File: config.mk
export PLATFORM = ihp-sg13g2
export DESIGN_NAME = dmem_port_arbiter_flat
export DESIGN_NICKNAME = d
export VERILOG_FILES = /design/src/rtl/dmem_port_arbiter_if.sv /design/src/rtl/dmem_port_arbiter.sv /design/src/flat_wrapper.sv
export SDC_FILE = /design/constraint.sdc
export NUM_CORES = 1
export LEC_CHECK = 0
export BUFFER_PORTS_ARGS = -buffer_cell sg13g2_buf_1
export CELL_PAD_IN_SITES_DETAIL_PLACEMENT = 2
export CELL_PAD_IN_SITES_GLOBAL_PLACEMENT = 2
export CORE_ASPECT_RATIO = 0.9
export CORE_UTILIZATION = 25
export CTS_CLUSTER_DIAMETER = 30
export DETAILED_ROUTE_END_ITERATION = 8
export HOLD_SLACK_MARGIN = 0.06
export PLACE_DENSITY_LB_ADDON = 0.1
export SLEW_MARGIN = 20
export SYNTH_ARGS = -nofsm -noshare
export SYNTH_HDL_FRONTEND = slang
export SYNTH_SLANG_ARGS = --single-unit
File: constraint.sdc
create_clock -name clk100 -period 3.3 [get_ports clk100]
set_input_delay 0.165 -clock clk100 [delete_from_list [all_inputs] [get_ports clk100]]
set_output_delay 0.165 -clock clk100 [all_outputs]
set_load 0.01 [all_outputs]
File: src/rtl/dmem_port_arbiter_if.sv
// Debug requester handshake into the data-memory port arbiter.
// req/addr/we/wdata are held by the master until the one-cycle ack.
interface dmem_port_arbiter_if;
  logic        dbg_req;
  logic        dbg_we;
  logic [15:0] dbg_addr;
  logic [7:0]  dbg_wdata;
  logic        dbg_ack;
  logic [7:0]  dbg_rdata;

  modport master (
    output dbg_req,
    output dbg_we,
    output dbg_addr,
    output dbg_wdata,
    input  dbg_ack,
    input  dbg_rdata
  );

  modport slave (
    input  dbg_req,
    input  dbg_we,
    input  dbg_addr,
    input  dbg_wdata,
    output dbg_ack,
    output dbg_rdata
  );
endinterface

File: src/rtl/dmem_port_arbiter.sv
// Shares single-ported data memory between the CPU load/store path
// and a debug requester; CPU owns the port except in one-cycle debug slots.
module dmem_port_arbiter #(
  parameter int MAX_WAIT = 16,
  parameter int WAIT_W   = 5
) (
  input  logic        clk100,
  input  logic        reset,
  input  logic        cpu_rd_en,
  input  logic [15:0] cpu_rd_addr,
  input  logic        cpu_wr_en,
  input  logic [15:0] cpu_wr_addr,
  input  logic [7:0]  cpu_wr_data,
  output logic        cpu_stall,
  output logic [7:0]  cpu_rdata,
  dmem_port_arbiter_if.slave dbg,
  output logic [7:0]  force_cnt,
  output logic [15:0] dmem_rd_addr,
  output logic [15:0] dmem_wr_addr,
  output logic [7:0]  dmem_wr_data,
  output logic        dmem_wr_en,
  input  logic [7:0]  dmem_dout
);

  typedef enum logic [1:0] {
    IDLE,
    GRANT,
    DONE
  } state_t;

  state_t            state_q, state_d;
  logic [WAIT_W-1:0] wait_q, wait_d;
  logic [7:0]        force_q, force_d;
  logic [7:0]        rdata_q, rdata_d;
  logic              cpu_busy;
  logic              at_max;

  assign cpu_busy = cpu_rd_en | cpu_wr_en;
  assign at_max   = (wait_q == WAIT_W'(MAX_WAIT));

  always_ff @(posedge clk100 or negedge reset) begin
    if (!reset) begin
      state_q <= IDLE;
      wait_q  <= '0;
      force_q <= '0;
      rdata_q <= '0;
    end else begin
      state_q <= state_d;
      wait_q  <= wait_d;
      force_q <= force_d;
      rdata_q <= rdata_d;
    end
  end

  always_comb begin
    state_d      = state_q;
    wait_d       = wait_q;
    force_d      = force_q;
    rdata_d      = rdata_q;
    cpu_stall    = 1'b0;
    dbg.dbg_ack  = 1'b0;
    dmem_rd_addr = cpu_rd_addr;
    dmem_wr_addr = cpu_wr_addr;
    dmem_wr_data = cpu_wr_data;
    dmem_wr_en   = cpu_wr_en;
    unique case (state_q)
      IDLE: begin
        if (dbg.dbg_req && (!cpu_busy || at_max)) begin
          state_d = GRANT;
          wait_d  = '0;
          // a busy CPU here means the wait bound expired
          if (cpu_busy && force_q != 8'hFF)
            force_d = force_q + 8'd1;
        end else if (dbg.dbg_req && cpu_busy) begin
          wait_d = wait_q + WAIT_W'(1);
        end else begin
          wait_d = '0;
        end
      end
      GRANT: begin
        cpu_stall    = 1'b1;
        dmem_rd_addr = dbg.dbg_addr;
        dmem_wr_addr = dbg.dbg_addr;
        dmem_wr_data = dbg.dbg_wdata;
        dmem_wr_en   = dbg.dbg_we;
        state_d      = DONE;
      end
      DONE: begin
        dbg.dbg_ack = 1'b1;
        if (!dbg.dbg_we)
          rdata_d = dmem_dout;
        state_d = IDLE;
      end
      default: state_d = IDLE;
    endcase
  end

  assign dbg.dbg_rdata = (state_q == DONE && !dbg.dbg_we)
                       ? dmem_dout : rdata_q;
  assign cpu_rdata     = dmem_dout;
  assign force_cnt     = force_q;

endmodule

File: src/flat_wrapper.sv
// flat-port wrapper written by rule: the top's interface ports become plain ports
module dmem_port_arbiter_flat 
#(
  parameter int MAX_WAIT = 16,
  parameter int WAIT_W   = 5
)
  (clk100, reset, cpu_rd_en, cpu_rd_addr, cpu_wr_en, cpu_wr_addr, cpu_wr_data, cpu_stall, cpu_rdata, force_cnt, dmem_rd_addr, dmem_wr_addr, dmem_wr_data, dmem_wr_en, dmem_dout, dbg_dbg_req, dbg_dbg_we, dbg_dbg_addr, dbg_dbg_wdata, dbg_dbg_ack, dbg_dbg_rdata);
  dmem_port_arbiter_if dbg_i ();
  input  logic clk100;
  input  logic reset;
  input  logic cpu_rd_en;
  input  logic [15:0] cpu_rd_addr;
  input  logic cpu_wr_en;
  input  logic [15:0] cpu_wr_addr;
  input  logic [7:0] cpu_wr_data;
  output logic cpu_stall;
  output logic [7:0] cpu_rdata;
  output logic [7:0] force_cnt;
  output logic [15:0] dmem_rd_addr;
  output logic [15:0] dmem_wr_addr;
  output logic [7:0] dmem_wr_data;
  output logic dmem_wr_en;
  input  logic [7:0] dmem_dout;
  input wire logic [$bits(dbg_i.dbg_req)-1:0] dbg_dbg_req;
  input wire logic [$bits(dbg_i.dbg_we)-1:0] dbg_dbg_we;
  input wire logic [$bits(dbg_i.dbg_addr)-1:0] dbg_dbg_addr;
  input wire logic [$bits(dbg_i.dbg_wdata)-1:0] dbg_dbg_wdata;
  output wire logic [$bits(dbg_i.dbg_ack)-1:0] dbg_dbg_ack;
  output wire logic [$bits(dbg_i.dbg_rdata)-1:0] dbg_dbg_rdata;
  assign dbg_i.dbg_req = dbg_dbg_req;
  assign dbg_i.dbg_we = dbg_dbg_we;
  assign dbg_i.dbg_addr = dbg_dbg_addr;
  assign dbg_i.dbg_wdata = dbg_dbg_wdata;
  assign dbg_dbg_ack = dbg_i.dbg_ack;
  assign dbg_dbg_rdata = dbg_i.dbg_rdata;
  dmem_port_arbiter #(.MAX_WAIT(MAX_WAIT), .WAIT_W(WAIT_W)) u_core (.clk100(clk100), .reset(reset), .cpu_rd_en(cpu_rd_en), .cpu_rd_addr(cpu_rd_addr), .cpu_wr_en(cpu_wr_en), .cpu_wr_addr(cpu_wr_addr), .cpu_wr_data(cpu_wr_data), .cpu_stall(cpu_stall), .cpu_rdata(cpu_rdata), .dbg(dbg_i), .force_cnt(force_cnt), .dmem_rd_addr(dmem_rd_addr), .dmem_wr_addr(dmem_wr_addr), .dmem_wr_data(dmem_wr_data), .dmem_wr_en(dmem_wr_en), .dmem_dout(dmem_dout));
endmodule
==> results of run 1 <==
## worst paths after layout
kind	to	slack, ns	depth (start not counted)	start
max	dmem_rd_addr[3]	1.64	6	u_core.state_q[1]
min	u_core.state_q[0]	0.14	3	dbg_dbg_req
max reg2reg	u_core.force_cnt[6]	2.02	4	u_core.wait_q[0]
min reg2reg	u_core.rdata_q[7]	0.32	1	u_core.rdata_q[7]
max in group asynchronous	u_core.force_cnt[1]	2.69	2	reset
min in group asynchronous	u_core.wait_q[3]	0.35	1	reset
## cells in the final DEF (no fill, tap or decap)
| master | netlist | layout |
|---|---|---|
| nor4_2 | 1 | 1 |
| buf_1 | 14 | 154 |
| inv_1 | 7 | 8 |
| mux2_1 | 53 | 53 |
| xnor2_1 | 2 | 2 |
| or3_1 | 1 | 1 |
| nor2_1 | 6 | 6 |
| o21ai_1 | 7 | 7 |
| nand4_1 | 3 | 3 |
| nor4_1 | 2 | 2 |
| buf_4 | 2 | 5 |
| a21o_1 | 2 | 2 |
| nor3_1 | 5 | 5 |
| a21oi_1 | 4 | 4 |
| nand2_1 | 8 | 8 |
| nand3b_1 | 1 | 1 |
| or2_1 | 1 | 1 |
| nor2b_1 | 3 | 3 |
| nand3_1 | 5 | 5 |
| and2_1 | 1 | 1 |
| nand2b_1 | 5 | 5 |
| dfrbpq_1 | 23 | 23 |
## final cells by class
type | instances | area share (%)
clock inverters | 1 | 0.141
flip-flops and latches | 23 | 29.2
clock buffers | 5 | 1.88
inverters | 7 | 0.987
repair buffers | 154 | 28.9
multi-input cells | 110 | 38.9
## sequential cells by signal, indices dropped and copies added, names as in the netlist
signal and cells:
u_core.force_cnt 8, u_core.rdata_q 8, u_core.state_q 2, u_core.wait_q 5
## worst max-delay path: stages, from the launching register on
cell and delay [ns]:
dfrbpq_1 0.20, nand2b_1 0.18, buf_1 0.20, buf_1 0.18
buf_1 0.23, mux2_1 0.21, buf_1 0.10
## cells in the mapped netlist, drive strengths merged
master / instances / area (µm²)
xnor2: 2 / 29.0
and2: 1 / 9.07
a21oi: 4 / 36.3
buf: 16 / 131
inv: 7 / 38.1
nand2: 8 / 58.1
or2: 1 / 9.07
nand2b: 5 / 45.4
nor2b: 3 / 27.2
or3: 1 / 12.7
nand3: 5 / 45.4
nor2: 6 / 43.5
nor3: 5 / 45.4
nor4: 3 / 43.5
a21o: 2 / 25.4
nand4: 3 / 32.7
mux2: 53 / 962
o21ai: 7 / 63.5
nand3b: 1 / 12.7
dfrbpq: 23 / 1130
## power by group
group	internal, mW	switching (mW)	total, mW
clock network	0.0567	0.0589	0.116
registers	0.417	0.00920	0.426
logic	0.0756	0.0772	0.153
## cells by family (layout without fill, tap and decap cells)
| family | count (synthesis) | after routing | share of synthesized area, % |
|---|---|---|---|
| XOR/XNOR | 2 | 2 | 1.04 |
| flip-flops | 23 | 23 | 40.3 |
| AO/OA/AOI/OAI | 13 | 13 | 4.48 |
| AND/OR/NAND/NOR | 42 | 42 | 13.8 |
| multiplexers | 53 | 53 | 34.4 |
| buffers and inverters | 23 | 167 | 6.04 |
## through the flow
stage / setup WS, ns / hold slack, ns / power, mW / area [µm²]
5_1_grt: 1.52 / 0.166 / 0.726 / 3860
2_1_floorplan: 2.21 / 0.252 / 0.508 / 2800
3_3_place_gp: 1.91 / 0.311 / 0.586 / 3780
6_report: 1.64 / 0.140 / 0.695 / 3860
4_1_cts: 1.61 / 0.140 / 0.703 / 3860
3_5_place_dp: 1.83 / 0.314 / 0.588 / 3780
## routing by layer
layer / vias up / track usage [%] / part of all wire, %
Metal5: - / 0 / 0
Metal4: 0 / 0 / 0.010
Metal3: 2 / 9.21 / 41
Metal2: 738 / 18.2 / 59
Metal1: 852 / - / -
==> results.py, run 1 <==
metrics = {
    "synthesis": {
        "seq_area_frac_synth_pct": 40.3,
        "netlist_area_um2": 2800,
        "avgSynthCellArea_um2": 17.9,
        "synth_nets": 234,
        "synth-warning-count": 1,
        "synth_seq_cells": 23,
        "post_synth_num_cell_types": 22,
        "netlist_instances": 156,
    },
    "timing": {
        "setup_viol": 0,
        "fin_setup_tns_ns": 0,
        "max_freq_mhz": 603,
        "rsz0062_at_grt": "no",
        "worst_pin_slew_ns": 0.449,
        "hold_viol_final": 0,
        "drv_slew": 0,
        "finalCritPeriodShare_pct": 50.2,
        "maxSlewHeadroom_pct": 82.1,
        "drv_fanout": 0,
        "skew_ns": 0.00395,
        "fin_crit_ns": 1.66,
    },
    "detailed_routing": {
        "first_pass_iters": 4,
        "wl_um": 9560,
        "drc": 0,
        "dr_wl_metal3_um": 3880,
        "first_iter_violations": 64,
        "wl_metal2_um": 5680,
        "metal4_length_um": 1,
        "num_vias": 1592,
        "via_per_inst": 5.31,
        "ant_nets": 0,
        "avgRoutedWirePerCell_um": 31.9,
    },
    "floorplan": {
        "core_area_um2": 10900,
        "initial_core_util_pct": 25.7,
        "io_pins": 145,
        "die_w_um": 146,
        "row_count": 26,
        "die_y_um": 135,
        "design.die.area_um2": 19800,
        "tap_cells": 0,
    },
    "place": {
        "dp.cells": 294,
        "routabilityCongestion": 0.537,
        "portBuffers": 144,
        "dp_hpwl_um": 8660,
    },
    "critical_path": {
        "path_max_fanout": 8,
        "crit_path_end_kind": "output pin",
        "cp-start-kind": "flip-flop",
        "worstPathRequired_ns": 3.13,
        "critical_path_class": "reg -> out",
        "critical_path_arrival_ns": 1.49,
    },
    "final_layout": {
        "drive_gt1_share_pct": 2.00,
        "final_nets": 379,
        "fill_cells": 800,
        "finalNonFillerCells": 300,
        "multi_input_area_um2": 1500,
        "syn2layout_area_growth_pct": 38.1,
        "regArea_um2": 1130,
        "antenna-diode-count": 0,
        "final_util_pct": 35.4,
    },
    "clock_network": {
        "cts_root_buf": "buf_4",
        "clk_pin_slew_ns": 0.04,
        "cts_tree": "done",
        "postCtsSetupBuffers": 0,
        "h-tree-depth": 2,
        "cts.sinks": 23,
        "clk_latency_ns": 0.19,
        "cts_resized": 0,
        "cts_hold_buf": 0,
        "clockBufferDepth": 2,
        "cts_buffers": 5,
    },
    "global_route": {
        "first_global_vias": 1760,
        "track_usage_pct": 6.53,
        "grt_pass1_wl_um": 14000,
        "antenna_found_initial": 0,
        "grt_start_max_net_pins": 9,
        "grt-ovfl-total": 0,
    },
    "hold_path": {
        "hold_path.class": "in -> reg",
    },
    "run": {
        "maxCapViolations": 0,
    },
    "status": {
        "status": "finished clean",
    },
    "power_and_ir_drop": {
        "ir_worst_vdd_uv": 2400,
        "p_leak_nw": 443,
        "p_per_area_nw_per_um2": 180,
    },
}
Power figures use the tool's default switching activity.
==> run 2: changes to the inputs <==
ABC_AREA = 1   (was not set)
CORE_UTILIZATION = 19   (was 25)
clock period = 1.4 ns   (was 3.3 ns; I/O delays follow)
==> results.py, run 2 <==
metrics = {
    "run": {
        "maxCapViolations": 0,
    },
    "power_and_ir_drop": {
        "p_comb_share_pct": 22.2,
        "p_per_area_nw_per_um2": 427,
        "swShare_pct": 23.2,
        "pwr-share-seq_pct": 60.8,
        "ir_worst_vdd_uv": 6670,
        "total_power_mw": 1.71,
        "clockPowerShare_pct": 17.0,
        "p_sw_mw": 0.396,
        "p_int_mw": 1.31,
        "p_leak_nw": 657,
    },
    "global_route": {
        "first_global_vias": 2093,
        "grt-ovfl-total": 0,
        "antenna_found_initial": 0,
        "grt_pass1_wl_um": 15400,
        "track_usage_pct": 5.48,
        "grt_start_max_net_pins": 9,
    },
    "timing": {
        "fin_crit_ns": 1.24,
        "rsz0062_at_grt": "no",
        "worst_pin_slew_ns": 0.336,
        "maxSlewHeadroom_pct": 86.6,
        "drv_fanout": 0,
        "max_freq_mhz": 806,
        "fin_setup_tns_ns": 0,
        "skew_ns": 0.00701,
        "setup_viol": 0,
        "drv_slew": 0,
        "finalCritPeriodShare_pct": 88.7,
        "hold_viol_final": 0,
    },
    "synthesis": {
        "synth_commonest_cells": "44 x inv_1, 38 x o21ai_1, 37 x nand2_1, 23 x dfrbpq_1, 16 x mux2_1",
        "yosysMostFrequentCell": "inv_1",
        "avgSynthCellArea_um2": 12.9,
        "synth_area_leaders": "dfrbpq_1 39%, o21ai_1 12%, mux2_1 10%",
        "synth_seq_cells": 23,
        "synth-warning-count": 1,
        "netlist_area_um2": 2880,
        "post_synth_num_cell_types": 23,
        "synth_comb_area_leader": "simple AND/OR/NAND/NOR gates",
        "netlist_instances": 223,
        "synthSimpleGateAreaFrac_pct": 20.3,
        "seq_area_frac_synth_pct": 39.2,
        "synth_nets": 301,
        "yosys.area.top_type": "dfrbpq_1",
        "synth_compound_area_share_pct": 13.6,
        "synth_ff_type": "dfrbpq_1",
        "synth_xor_area_share_pct": 2.02,
        "synth_top_area_share_pct": 39.2,
        "synthMuxAreaShare_pct": 10.1,
    },
    "place": {
        "portBuffers": 144,
        "dp_hpwl_um": 9300,
        "routabilityCongestion": 0.470,
        "dp.cells": 369,
    },
    "clock_network": {
        "clockBufferDepth": 2,
        "cts_tree": "done",
        "cts_buffers": 5,
        "clk_latency_ns": 0.19,
        "cts_root_buf": "buf_4",
        "h-tree-depth": 2,
        "cts_hold_buf": 0,
        "postCtsSetupBuffers": 0,
        "cts.sinks": 23,
        "clk_pin_slew_ns": 0.04,
    },
    "hold_path": {
        "hold_path.class": "in -> reg",
        "hold_end": "u_core.state_q[0]",
        "hp-start": "dbg_dbg_req",
        "hold_depth": 3,
    },
    "final_layout": {
        "multi_input_area_um2": 1320,
        "fill_cells": 1146,
        "most-common-layout-cells": "161 x buf_1, 45 x inv_1, 38 x o21ai_1",
        "syn2layout_area_growth_pct": 39.3,
        "layout_commonest_cell": "buf_1",
        "antenna-diode-count": 0,
        "drive_gt1_share_pct": 5.60,
        "regArea_um2": 1130,
        "finalNonFillerCells": 375,
        "final_nets": 454,
    },
    "critical_path": {
        "rr_worst_depth": 7,
        "timing.rr.start": "u_core.force_cnt[0]",
        "critPathMaxStageDelay_ns": 0.31,
        "crit_start": "u_core.state_q[1]",
        "path_max_fanout": 8,
        "regToRegEndpoint": "u_core.force_cnt[3]",
        "cp-start-kind": "flip-flop",
        "crit_buf_inv": 1,
        "crit_chain": "nor2b_1 > nand2b_1 > mux2_1 > buf_1",
        "critical_path_arrival_ns": 1.17,
        "worstPathRequired_ns": 1.33,
        "critical_path_class": "reg -> out",
        "crit_path_top_delay_cell": "nand2b_1",
        "crit_path_end_kind": "output pin",
        "regToRegSetupSlack_ns": 0.29,
        "path_delay_family": "simple AND/OR/NAND/NOR gates",
    },
    "detailed_routing": {
        "drc": 0,
        "first_iter_violations": 27,
        "avgRoutedWirePerCell_um": 27.2,
        "via_per_inst": 4.97,
        "num_vias": 1865,
        "wl_um": 10200,
        "first_pass_iters": 3,
        "ant_nets": 0,
    },
    "floorplan": {
        "die_w_um": 165,
        "design.die.area_um2": 25000,
        "io_pins": 145,
        "die_y_um": 152,
        "initial_core_util_pct": 19.6,
        "core_area_um2": 14600,
        "row_count": 30,
        "tap_cells": 0,
    },
    "status": {
        "status": "finished clean",
    },
}
[run 2: cell types whose count changed after synthesis, sizes merged, moves of 3 or more]
| cell | before | now |
|---|---|---|
| o21ai | 7 | 38 |
| inv | 7 | 50 |
| nor2 | 6 | 11 |
| nand2 | 8 | 39 |
| nand3 | 5 | 11 |
| mux2 | 53 | 16 |
| nand2b | 5 | 1 |
| nor4 | 3 | 0 |
[run 2: repair_timing]
item | in CTS | in global routing
gates resized for setup | 0 | 2
hold endpoints to repair | 0 | 0
setup endpoints to repair | 0 | 11
[run 2: cell families (layout without fill, tap and decap cells)]
kind of cell / Yosys count / count (layout)
muxes: 16 / 16
and+or+nand+nor: 70 / 70
AOI/OAI and AO/OA: 43 / 43
buffers and inverters: 67 / 219
DFF: 23 / 23
xor gates and xnor gates: 4 / 4
[run 2: area by class of cell]
type | count | area share, %
multi-input combinational | 133 | 33.0
timing repair buffer | 163 | 29.6
sequential | 23 | 28.1
inverter | 50 | 7.34
clock buffer | 5 | 1.81
clock inverter | 1 | 0.136
[run 2: worst max-delay path by stage]
stage / to / slack [ns] / depth (start not counted)
floorplan: u_core.force_cnt[0] / 0.43 / 7
global placement: u_core.force_cnt[4] / 0.33 / 7
detailed placement: u_core.force_cnt[3] / 0.28 / 7
CTS: dmem_wr_addr[2] / 0.10 / 6
global route: dmem_rd_addr[5] / 0.007 / 6
finish: dbg_dbg_rdata[4] / 0.16 / 4
[run 2: tightest hold or removal path, delay by kind of cell]
kind / cells / cell delay, ns
and+or+nand+nor: 1 / 0.05
buffers and inverters: 2 / 0.10
[run 2: metrics by stage]
step / cell area (µm²) / utilization (%) / hold WS (ns) / setup slack (ns)
floorplan: 2880 / - / 0.167 / 0.428
global placement: 3920 / 26.8 / 0.278 / 0.335
detailed placement: 3920 / 26.8 / 0.272 / 0.283
CTS: 4000 / 27.3 / 0.0662 / 0.103
global route: 4010 / 27.4 / 0.0690 / 0.00673
finish: 4010 / 27.4 / 0.0643 / 0.159
[run 2: layer usage]
layer	wire length, µm	share of wire, %	up-vias	GRT usage, %
Metal5	0	0	-	0
Metal4	0	0	0	0
Metal3	5010	49	0	9.56
Metal2	5190	51	855	12.6
Metal1	-	-	1010	-
[run 2: power by group through the flow]
stage	Sequential, mW	Clock [mW]	Combinational [mW]
after detailed placement	1.05	0	0.389
after CTS	1.04	0.303	0.390
after global placement	1.05	0	0.384
final	1.04	0.290	0.380
after global routing	1.05	0.327	0.432
after floorplan	1.04	0	0.198
==> run 3: changes to the inputs <==
CORE_MARGIN = 22   (was not set)
GPL_TIMING_DRIVEN = 0   (was not set)
==> results.py, run 3 (same netlist as run 2, synthesis figures left out) <==
metrics = {
    "status": {
        "status": "finished clean",
    },
    "floorplan": {
        "io_pins": 145,
        "die_w_um": 174,
        "core_area_um2": 14700,
        "initial_core_util_pct": 19.6,
        "row_count": 30,
        "die_y_um": 161,
        "design.die.area_um2": 27900,
        "tap_cells": 0,
    },
    "place": {
        "routabilityCongestion": 0.629,
        "dp_hpwl_um": 10300,
        "dp_slack_ns": -0.00447,
        "portBuffers": 144,
    },
    "final_layout": {
        "final_nets": 464,
        "final_util_pct": 28.0,
        "layout_commonest_cell": "buf_1",
        "syn2layout_area_growth_pct": 43.2,
        "antenna-diode-count": 0,
        "fill_cells": 1131,
        "drive_gt1_share_pct": 7.27,
        "most-common-layout-cells": "165 x buf_1, 45 x inv_1, 38 x o21ai_1",
    },
    "clock_network": {
        "clk_latency_ns": 0.19,
        "cts_tree": "done",
        "cts_hold_buf": 0,
        "h-tree-depth": 2,
        "cts_buffers": 5,
        "cts.sinks": 23,
        "clockBufferDepth": 2,
        "cts_root_buf": "buf_4",
        "clk_pin_slew_ns": 0.04,
    },
    "power_and_ir_drop": {
        "p_sw_mw": 0.395,
        "p_comb_share_pct": 23.0,
        "p_int_mw": 1.32,
        "p_leak_nw": 658,
        "ir_worst_vdd_uv": 6030,
        "p_per_area_nw_per_um2": 417,
        "pwr-share-seq_pct": 60.5,
        "clockPowerShare_pct": 16.5,
        "swShare_pct": 23.0,
    },
    "critical_path": {
        "cp-start-kind": "flip-flop",
        "crit_path_end_kind": "output pin",
        "worstPathRequired_ns": 1.33,
        "path_max_fanout": 8,
        "critical_path_class": "reg -> out",
        "critical_path_arrival_ns": 1.19,
    },
    "timing": {
        "finalCritPeriodShare_pct": 90.0,
        "max_freq_mhz": 794,
        "skew_ns": 0.00634,
        "fin_crit_ns": 1.26,
        "worst_pin_slew_ns": 0.240,
        "rsz0062_at_grt": "no",
        "hold_viol_final": 0,
        "setup_viol": 0,
        "fin_ws_ns": 0.140,
        "drv_fanout": 0,
        "drv_slew": 0,
        "hold_slack_ns": 0.0632,
        "maxSlewHeadroom_pct": 90.4,
    },
    "detailed_routing": {
        "first_iter_violations": 47,
        "drc": 0,
        "wl_um": 11500,
        "first_pass_iters": 4,
        "ant_nets": 0,
        "via_per_inst": 4.93,
        "num_vias": 1898,
        "avgRoutedWirePerCell_um": 29.8,
    },
    "global_route": {
        "antenna_found_initial": 0,
        "grt-ovfl-total": 0,
        "grt_pass1_wl_um": 17100,
        "first_global_vias": 2127,
        "track_usage_pct": 5.58,
        "grt_start_max_net_pins": 9,
    },
    "hold_path": {
        "hold_path.class": "in -> reg",
    },
    "run": {
        "maxCapViolations": 0,
    },
}
-- run 3: what timing repair did --
action	CTS	global route
setup endpoints to repair	8	34
setup buffers	0	1
gates resized for setup	4	5
pin swaps	0	1
-- run 3: path summary, 6_finish.rpt --
kind                                startpoint             endpoint  slack (ns)  cells past startpoint
min reg2reg                  u_core.state_q[1]    u_core.state_q[1]        0.29                      1
min in group asynchronous                reset  u_core.force_cnt[6]        0.23                      2
max in group asynchronous                reset    u_core.rdata_q[6]        0.83                      3
max                          u_core.state_q[0]     dmem_rd_addr[14]        0.14                      8
max reg2reg                u_core.force_cnt[0]  u_core.force_cnt[2]        0.22                      8
min                                dbg_dbg_req    u_core.state_q[0]        0.06                      3
-- run 3: cell type report --
type / count / area [µm²] / share of cell area (%)
Multi-Input combinational cell: 133 / 1320 / 32.1
Timing Repair Buffer: 156 / 1160 / 28.2
Sequential cell: 23 / 1130 / 27.4
Inverter: 50 / 294 / 7.14
Buffer: 17 / 136 / 3.31
Clock buffer: 5 / 72.6 / 1.76
Clock inverter: 1 / 5.44 / 0.132
-- run 3: power by group through the flow --
stage	Combinational, mW	Clock (mW)	Sequential (mW)
after floorplan	0.198	0	1.04
after global placement	0.394	0	1.05
after detailed placement	0.403	0	1.05
after CTS	0.407	0.296	1.04
after global routing	0.447	0.329	1.04
final	0.394	0.284	1.04
-- run 3: critical path, stage by stage, from the launching register on --
cell      delay (ns)
dfrbpq_2        0.20
nor2b_1         0.10
buf_2           0.10
buf_2           0.11
buf_8           0.09
buf_2           0.09
buf_4           0.12
o21ai_1         0.06
buf_1           0.12
-- run 3: per-layer routing --
layer   GRT usage (%)  routed length, µm  vias up  part of all wire, %
Metal1              -                  -     1032                    -
Metal2           13.0               5770      856                   50
Metal3           9.69               5610       10                   49
Metal4              0                 83        0                 0.72
Metal5              0                  0        -                    0
-- run 3: through the flow --
step / setup TNS (ns) / cells / cell area [µm²] / power (mW)
6_report: 0 / 385 / 4120 / 1.72
5_1_grt: 0 / 385 / 4120 / 1.82
4_1_cts: 0 / 384 / 4090 / 1.74
3_5_place_dp: -0.00488 / 378 / 4000 / 1.45
3_3_place_gp: 0 / 367 / 3920 / 1.44
2_1_floorplan: 0 / 223 / 2880 / 1.24
